===== src/rtl/onehot_decoder_hold.sv =====
// -----------------------------------------------------------------------------
// onehot_decoder_hold
//
// Converts a stream of encoded request tokens {code, en} back into one-hot
// select lines. This block sits after a priority encoder and takes the
// {out, valid} pair that the encoder produces.
//
// Each accepted token drives its one-hot line for HOLD_CYCLES cycles and then
// releases it. Upstream flow control is valid/ready. Downstream can end a hold
// early with out_ack. When a new token is waiting on the last cycle of a hold,
// it loads straight away, so there is no idle gap between tokens.
//
// Parameters
//   IN_W        width of the encoded index
//   OUT_W       one-hot width (must equal 2**IN_W)
//   HOLD_CYCLES cycles each token is driven (1 .. 2**CNT_W)
//   CNT_W       hold-counter width
//
// Ports
//   clk         rising-edge clock
//   rst         synchronous, active-high reset
//   in_valid    upstream token present
//   in_ready    token can be accepted this cycle (combinational, 0 during rst)
//   in_code     encoded index
//   in_en       encoder valid; 0 means an explicit "no request" token
//   out_ack     downstream ack; makes the current DRIVE cycle the last one
//   out_valid   a token is being driven
//   out_onehot  decoded select lines (all zero or exactly one-hot)
//   done        single-cycle pulse in the cycle after a hold ends
// -----------------------------------------------------------------------------
module onehot_decoder_hold #(
  parameter int IN_W        = 2,
  parameter int OUT_W       = 4,
  parameter int HOLD_CYCLES = 4,
  parameter int CNT_W       = 3
) (
  input  logic             clk,
  input  logic             rst,
  input  logic             in_valid,
  output logic             in_ready,
  input  logic [IN_W-1:0]  in_code,
  input  logic             in_en,
  input  logic             out_ack,
  output logic             out_valid,
  output logic [OUT_W-1:0] out_onehot,
  output logic             done
);

  typedef enum logic [0:0] {
    IDLE  = 1'b0,
    DRIVE = 1'b1
  } state_t;

  // The counter loads HOLD_CYCLES-1 and counts down to 0. The cycle where it
  // reaches 0 is the final cycle of the hold.
  localparam logic [CNT_W-1:0] HOLD_LOAD = CNT_W'(HOLD_CYCLES - 1);

  state_t             state_reg,      state_next;
  logic [CNT_W-1:0]   cnt_reg,        cnt_next;
  logic [IN_W-1:0]    code_reg,       code_next;
  logic               en_reg,         en_next;
  logic               out_valid_reg,  out_valid_next;
  logic [OUT_W-1:0]   out_onehot_reg, out_onehot_next;
  logic               done_reg,       done_next;

  logic               last;
  logic               accept;
  logic [OUT_W-1:0]   in_dec;
  logic [OUT_W-1:0]   hold_dec;

  // Two decoders, one per source of a code:
  //   in_dec   decodes the incoming token and is used when a token loads.
  //   hold_dec decodes the latched token and is used while a hold continues.
  // Each bit checks for exactly one code value, and both decoders are gated
  // by their enable. This means the result can never have more than one bit
  // set.
  generate
    for (genvar gi = 0; gi < OUT_W; gi++) begin : g_dec
      assign in_dec[gi]   = in_en  && (in_code  == IN_W'(gi));
      assign hold_dec[gi] = en_reg && (code_reg == IN_W'(gi));
    end
  endgenerate

  // The current DRIVE cycle is the last one when the counter has run out or
  // downstream has acked. out_ack has no effect in IDLE.
  assign last     = (state_reg == DRIVE) && ((cnt_reg == '0) || out_ack);
  assign in_ready = !rst && ((state_reg == IDLE) || last);
  assign accept   = in_valid && in_ready;

  always_comb begin
    state_next      = state_reg;
    cnt_next        = cnt_reg;
    code_next       = code_reg;
    en_next         = en_reg;
    out_valid_next  = out_valid_reg;
    out_onehot_next = out_onehot_reg;
    done_next       = last;

    case (state_reg)
      IDLE: begin
        if (accept) begin
          state_next      = DRIVE;
          cnt_next        = HOLD_LOAD;
          code_next       = in_code;
          en_next         = in_en;
          out_valid_next  = 1'b1;
          out_onehot_next = in_dec;
        end
      end

      DRIVE: begin
        if (!last) begin
          // Mid-hold: count down. The decode of the latched token is the
          // same value already on the outputs.
          cnt_next        = cnt_reg - CNT_W'(1);
          out_onehot_next = hold_dec;
        end else if (accept) begin
          // A waiting token replaces the finishing one back to back.
          // out_valid stays high.
          cnt_next        = HOLD_LOAD;
          code_next       = in_code;
          en_next         = in_en;
          out_valid_next  = 1'b1;
          out_onehot_next = in_dec;
        end else begin
          state_next      = IDLE;
          out_valid_next  = 1'b0;
          out_onehot_next = '0;
        end
      end

      default: begin
        state_next      = IDLE;
        out_valid_next  = 1'b0;
        out_onehot_next = '0;
      end
    endcase
  end

  // Reset takes priority over everything else, including an accept in the
  // same cycle. The done register is cleared as well, so a hold that reset
  // cuts short does not produce a completion pulse.
  always_ff @(posedge clk) begin
    if (rst) begin
      state_reg      <= IDLE;
      cnt_reg        <= '0;
      code_reg       <= '0;
      en_reg         <= 1'b0;
      out_valid_reg  <= 1'b0;
      out_onehot_reg <= '0;
      done_reg       <= 1'b0;
    end else begin
      state_reg      <= state_next;
      cnt_reg        <= cnt_next;
      code_reg       <= code_next;
      en_reg         <= en_next;
      out_valid_reg  <= out_valid_next;
      out_onehot_reg <= out_onehot_next;
      done_reg       <= done_next;
    end
  end

  assign out_valid  = out_valid_reg;
  assign out_onehot = out_onehot_reg;
  assign done       = done_reg;

endmodule


===== config.mk =====
export PLATFORM = ihp-sg13g2
export DESIGN_NAME = onehot_decoder_hold
export DESIGN_NICKNAME = d
export VERILOG_FILES = /design/src/rtl/onehot_decoder_hold.sv
export SDC_FILE = /design/constraint.sdc
export NUM_CORES = 1
export LEC_CHECK = 0
export BUFFER_PORTS_ARGS = -buffer_cell sg13g2_buf_2
export CAP_MARGIN = 20
export CELL_PAD_IN_SITES_DETAIL_PLACEMENT = 0
export CELL_PAD_IN_SITES_GLOBAL_PLACEMENT = 1
export CORE_AREA = 20 20 83 86
export CTS_CLUSTER_DIAMETER = 150
export DETAILED_ROUTE_END_ITERATION = 7
export DIE_AREA = 0 0 103 106
export GPL_ROUTABILITY_DRIVEN = 0
export PLACE_DENSITY = 0.66
export REMOVE_ABC_BUFFERS = 1
export SLEW_MARGIN = 10
export SYNTH_ARGS = -nofsm -noshare
export SYNTH_HDL_FRONTEND = slang
export SYNTH_SLANG_ARGS = --single-unit
export TNS_END_PERCENT = 1

===== constraint.sdc =====
create_clock -name clk -period 2.38 [get_ports clk]
set_input_delay 0.714 -clock clk [delete_from_list [all_inputs] [get_ports clk]]
set_output_delay 0.714 -clock clk [all_outputs]
set_load 0.05 [all_outputs]

===== ihp-sg13g2_excerpts/config.mk =====
# Excerpt of ihp-sg13g2/config.mk
# A value set with ?= is a default, which the design's own settings replace.
export DONT_USE_CELLS += \
sg13g2_lgcp_1 \
sg13g2_sighold \
sg13g2_slgcp_1 \
sg13g2_dfrbp_2
export IO_PLACER_V ?= Metal2
export IO_PLACER_H ?= Metal3
export CORE_MARGIN ?= 17.5
export PLACE_DENSITY ?= 0.65
export MIN_ROUTING_LAYER    ?= Metal2
export MAX_ROUTING_LAYER    ?= Metal5

===== ihp-sg13g2_excerpts/tech.lef =====
# Excerpt of ihp-sg13g2/lef/sg13g2_tech.lef
LAYER Metal2
  TYPE ROUTING ;
  DIRECTION VERTICAL ;
  PITCH 0.48 ;
  WIDTH 0.20 ;
END Metal2
LAYER Metal3
  TYPE ROUTING ;
  DIRECTION HORIZONTAL ;
  PITCH 0.42 ;
  WIDTH 0.20 ;
END Metal3
LAYER Metal4
  TYPE ROUTING ;
  DIRECTION VERTICAL ;
  PITCH 0.48 ;
  WIDTH 0.20 ;
END Metal4
LAYER Metal5
  TYPE ROUTING ;
  DIRECTION HORIZONTAL ;
  PITCH 0.42 ;
  WIDTH 0.20 ;
END Metal5
# Excerpt of ihp-sg13g2/lef/sg13g2_stdcell.lef
SITE CoreSite
  CLASS CORE ;
  SIZE 0.48 BY 3.78 ;
END CoreSite

===== ihp-sg13g2_excerpts/setRC.tcl =====
# Excerpt of ihp-sg13g2/setRC.tcl
# kohm/um and pF/um, for estimates until the routed wires are extracted.
set_layer_rc -layer Metal2 -resistance 2.53519E-03 -capacitance 1.69121E-04
set_layer_rc -layer Metal3 -resistance 1.54329E-03 -capacitance 1.82832E-04
set_layer_rc -layer Metal4 -resistance 6.31424E-04 -capacitance 1.66454E-04
set_layer_rc -layer Metal5 -resistance 6.84051E-04 -capacitance 8.57431E-05
set_wire_rc -signal -resistance 2.07259E-03 -capacitance 1.73072E-04
set_wire_rc -clock -resistance 2.48603E-03 -capacitance 1.44812E-04

===== ihp-sg13g2_excerpts/cells.lib =====
/* Parts of the Liberty data used for synthesis and timing (excerpt, values as in the source). It
   holds, for a selection of cell families, the type with the most total area after synthesis. Some
   cells of the worst setup path after layout are included. Delay tables are given for some arcs of
   that path, cut to the rows and columns near its slews and loads. Other cells, attributes and
   tables are omitted. */
/* ihp-sg13g2/lib/sg13g2_stdcell_typ_1p20V_25C.lib */
library (sg13g2_stdcell_typ_1p20V_25C) {
  delay_model : table_lookup;
  capacitive_load_unit (1,pf);
  leakage_power_unit : "1pW";
  time_unit : "1ns";
  voltage_unit : "1V";
  input_threshold_pct_fall : 50;
  input_threshold_pct_rise : 50;
  nom_temperature : 25;
  nom_voltage : 1.2;
  output_threshold_pct_fall : 50;
  output_threshold_pct_rise : 50;
  slew_lower_threshold_pct_fall : 20;
  slew_lower_threshold_pct_rise : 20;
  slew_upper_threshold_pct_fall : 80;
  slew_upper_threshold_pct_rise : 80;
  operating_conditions (sg13g2_stdcell_typ_1p20V_25C) {
    process : 1;
    temperature : 25;
    voltage : 1.2;
  }
  lu_table_template (TIMING_DELAY_7x7ds1) {
    variable_1 : input_net_transition;
    variable_2 : total_output_net_capacitance;
  }
  cell (sg13g2_a21o_1) {
    area : 12.7008;
    cell_leakage_power : 158.296;
    pin (X) {
      direction : "output";
      function : "((A1*A2)+B1)";
    }
    pin (A1) {
      direction : "input";
      capacitance : 0.00271758;
    }
    pin (A2) {
      direction : "input";
      capacitance : 0.00280734;
    }
    pin (B1) {
      direction : "input";
      capacitance : 0.00263163;
    }
  }
  cell (sg13g2_buf_2) {
    area : 9.072;
    pin (X) {
      direction : "output";
      function : "A";
      timing () {
        related_pin : "A";
        timing_sense : positive_unate;
        timing_type : combinational;
        cell_fall (TIMING_DELAY_7x7ds1) {
          index_1 ("0.0186, 0.0966, 0.174");
          index_2 ("0.001, 0.0468, 0.078");
          values ( \
            "0.0610477, 0.122568, 0.157706", \
            "0.0973287, 0.160149, 0.195372", \
            "0.121182, 0.185907, 0.221283" \
          );
        }
      }
    }
    pin (A) {
      direction : "input";
      capacitance : 0.00261926;
    }
  }
  cell (sg13g2_dfrbpq_1) {
    area : 48.9888;
    cell_leakage_power : 510.516;
    pin (Q) {
      direction : "output";
      function : "IQ";
    }
    pin (CLK) {
      direction : "input";
      capacitance : 0.00276968;
    }
    pin (D) {
      direction : "input";
      capacitance : 0.00141962;
    }
    pin (RESET_B) {
      direction : "input";
      capacitance : 0.00508666;
    }
    ff (IQ,IQN) {
      clear : "RESET_B'";
      clocked_on : "CLK";
      next_state : "D";
    }
  }
  cell (sg13g2_nand2b_2) {
    area : 14.5152;
    pin (Y) {
      direction : "output";
      function : "!(!A_N*B)";
      timing () {
        related_pin : "A_N";
        timing_sense : positive_unate;
        timing_type : combinational;
        cell_fall (TIMING_DELAY_7x7ds1) {
          index_1 ("0.0186, 0.0966");
          index_2 ("0.001, 0.0468");
          values ( \
            "0.0842136, 0.188233", \
            "0.122387, 0.226631" \
          );
        }
      }
    }
    pin (A_N) {
      direction : "input";
      capacitance : 0.00219968;
    }
    pin (B) {
      direction : "input";
      capacitance : 0.00561566;
    }
  }
  cell (sg13g2_nor2_1) {
    area : 7.2576;
    cell_leakage_power : 82.9235;
    pin (Y) {
      direction : "output";
      function : "!(A+B)";
      timing () {
        related_pin : "B";
        timing_sense : negative_unate;
        timing_type : combinational;
        cell_rise (TIMING_DELAY_7x7ds1) {
          index_1 ("0.0186, 0.0966, 0.174");
          index_2 ("0.001, 0.0234");
          values ( \
            "0.0354437, 0.167884", \
            "0.0583183, 0.203188", \
            "0.0706742, 0.236449" \
          );
        }
        cell_fall (TIMING_DELAY_7x7ds1) {
          index_1 ("0.0966, 0.174");
          index_2 ("0.001, 0.0234");
          values ( \
            "0.0431965, 0.119781", \
            "0.0545436, 0.154157" \
          );
        }
      }
    }
    pin (A) {
      direction : "input";
      capacitance : 0.00304068;
    }
    pin (B) {
      direction : "input";
      capacitance : 0.00291906;
    }
  }
  cell (sg13g2_o21ai_1) {
    area : 9.072;
    cell_leakage_power : 126.64;
    pin (Y) {
      direction : "output";
      function : "!((A1+A2)*B1)";
    }
    pin (A1) {
      direction : "input";
      capacitance : 0.00337155;
    }
    pin (A2) {
      direction : "input";
      capacitance : 0.0033406;
    }
    pin (B1) {
      direction : "input";
      capacitance : 0.00320963;
    }
  }
}

=== Use of the excerpt's cells after synthesis ===
{| class="wikitable"
|+ Instances and area
! library cell !! count !! area (µm²)
|-
| dfrbpq_1 || 13 || 636.9
|-
| o21ai_1 || 7 || 63.5
|-
| nor2_1 || 8 || 58.1
|-
| a21o_1 || 4 || 50.8
|-
| nand2b_2 || 1 || 14.5
|-
| types not in the excerpt (17) || 38 || 366.5
|-
| all cells || 71 || 1190.2
|}

=== Cell delays on the worst setup path of the routed design ===
Loads are pin plus wire capacitance. Wire resistance can move a delay away from a plain table lookup.

* Path type: input-to-output
* Arrival at the input port: 0.7140 ns

{| class="wikitable"
|+ Arcs
! library cell !! pins !! edges !! wire delay to the input (ns) !! slew at the input (ns) !! load capacitance (pF) !! arc delay (ns)
|-
| buf_2 || A to X || fall to fall || 0.0000 || 0.0001 || 0.0078 || 0.0615
|-
| nand2b_2 || A_N to Y || fall to fall || 0.0001 || 0.0243 || 0.0074 || 0.1014
|-
| nor2_1 || B to Y || fall to rise || 0.0000 || 0.0439 || 0.0111 || 0.1046
|-
| nor2_1 || B to Y || rise to fall || 0.0001 || 0.1092 || 0.0031 || 0.0524
|-
| buf_2 || A to X || fall to fall || 0.0000 || 0.0338 || 0.0527 || 0.1360
|}

* Arrival time: 1.1709 ns
* Required time: 1.6660 ns
* Setup slack: 0.4951 ns

==> run metrics <==
status=finished, final reports clean; vias in the first global route=583; Metal3 wire length=902 um; P&R area growth vs syn=20.6%; WL per Instance=19.8 um; Startpoint Class=input pin; drt drc=0; share of layout cells above drive strength 1=0.198; Slew Viols, Final=0; hpwl dp=1540 um; H-Tree Level Count=1; TritonCTS clock tree=done; Max-Cap Viols=0; Tightest Pin Transition=0.357 ns; first-pass GRT wire length=3430 um; final WL=2000 um; DR WL Metal4=11 um; CP Class=input pin to primary output; I/O pin total=14; num rows=16; Placed Area=1400 um^2; final hold vios=0; Tapcells=0; CTS Buf Count=3; initial antenna violation count=0; CTS sink cnt=13; max-fanout violation count=0; Clock Skews=0.0107 ns; Power, Total=0.429 mW; die height=106 um; n_diodes=0; die width=103 um; worst-path cell chain=buf_2 > nand2b_2 > nor2_1 > nor2_1 > buf_2; GR Overflow Total=0; mapped cell area=1190 um^2; Critical Path AT=1.17 ns; clock tree buffer depth=2; postcts setup bufs=0; post-synthesis sequential area ratio=0.535; Worst setup EP type=primary output; area of the die=10,900 um^2; Tcrit/Tclk final=0.792; WP data required=1.67 ns; RSZ-0062 raised after global routing=no; Setup TNS=0 ns; Synth Instances=71; post-cts gate resize count=0; crit-path max FO=3; CORE AREA=3770 um^2; Crit-path slowest cell=buf_2; number of DRC markers in iteration 0=38; Port-buffer cells=13; Starting Density=0.315; TritonRoute pass-1 iters=3; HP Class=register to register; Fill cells=259; via count=528; later-pin clock latency in the skew report=0.18 ns; Peak VDD IR=0.000910 V; setup slack, reg-to-reg=1.20 ns; Synth Register Bits=13; via density per instance=5.23; Post-CTS Hold Buffers=0; Yosys cell types=22; yosys warns=1; Setup WS pre-CTS=0.496 ns; LEAKAGE=148 nW; post-route ant nets=0; largest net degree at the start of global routing=9; gr usage total=0.0291; Setup WS post-layout=0.495 ns; Max stage delay on crit path=0.14 ns; Tmin final=1.88 ns; max FFs per register=4; wl on Metal2=1090 um; post-layout instance area=1440 um^2; CTS root buffer=buf_2; Rel. slew slack=0.858; Syn Area/Cell=16.8 um^2; Power per Cell Area=299 nW/um^2; Reg clk slew, reported paths=0.08 ns; Final setup viols=0; Max Clk Rate=531 MHz; Post-layout nets=109
cell usage in the layout, fill, tap and decap left out:
cell	n
mux2_1	2
xnor2_1	1
mux2_2	1
nand2_1	7
nor3_2	1
nor3_1	5
nor4_1	2
and2_1	1
tiehi	13
or4_2	1
nand2b_2	1
nand2b_1	3
dfrbpq_1	13
buf_2	16
buf_1	2
o21ai_1	7
a21o_1	4
nor2_1	8
or2_1	1
nor2b_1	3
nand3b_1	1
inv_1	6
a21oi_1	2
power breakdown:
part	internal (mW)	total [mW]	switching, mW
clock	0.0267	0.0729	0.0461
sequential	0.304	0.310	0.00560
combinational	0.0192	0.0463	0.0270
total	0.350	0.429	0.0787
final cells by class:
class / count / area, um^2 / area share
Sequential cell: 13 / 637 / 0.444
Multi-Input combinational cell: 51 / 512 / 0.357
Timing Repair Buffer: 15 / 132 / 0.0923
Tie cell: 13 / 94.3 / 0.0657
Clock buffer: 3 / 27.2 / 0.0190
Inverter: 5 / 27.2 / 0.0190
Clock inverter: 1 / 5.44 / 0.00379
worst paths after layout:
path                                             start                          to  cells after the start
worst max-delay path                           out_ack                    in_ready                      5
worst min-delay path            out_valid$_SDFFE_PP0P_      out_valid$_SDFFE_PP0P_                      2
worst max register to register    state_reg$_SDFF_PP0_  out_onehot[3]$_SDFFE_PP0P_                      5
worst min register to register  out_valid$_SDFFE_PP0P_      out_valid$_SDFFE_PP0P_                      2
routing by layer:
layer   GRT usage  share of wire  vias up
Metal4          0         0.0055        0
Metal5          0              0        -
Metal1          -              -      296
Metal3     0.0451           0.45        4
Metal2     0.0759           0.54      228
synth_stat cells (all sizes together):
cell type,instances,area (um^2)
nand2b,4,41.7
tiehi,1,7.26
nand3b,1,12.7
a21o,4,50.8
o21ai,7,63.5
nor2,8,58.1
nor4,2,21.8
and2,1,9.07
mux2,3,56.2
nor2b,3,27.2
or4,1,16.3
a21oi,2,18.1
buf,1,7.26
nand2,7,50.8
xnor2,1,14.5
nor3,6,61.7
dfrbpq,13,637
or2,1,9.07
inv,5,27.2
kinds of logic (layout without fill, tap and decap cells):
family,count (synthesis),after routing,synth area share
mux,3,3,0.0473
xor+xnor,1,1,0.0122
other cells,1,13,0.00610
simple gates,34,34,0.259
compound gates,13,13,0.111
buf+inv,6,24,0.0290
flops,13,13,0.535
critical path, delay by kind of cell:
| family | cells | cell delay [ns] |
|---|---|---|
| buffers and inverters | 2 | 0.20 |
| AND/OR/NAND/NOR | 3 | 0.25 |
through the flow:
stage / util / hold slack [ns] / std cells
2_1_floorplan: - / 0.281 / 82
4_1_cts: 0.380 / 0.335 / 101
6_report: 0.380 / 0.327 / 101
3_3_place_gp: 0.372 / 0.307 / 97
3_5_place_dp: 0.372 / 0.310 / 97
5_1_grt: 0.380 / 0.348 / 101
(Power assumes the default switching activity.)
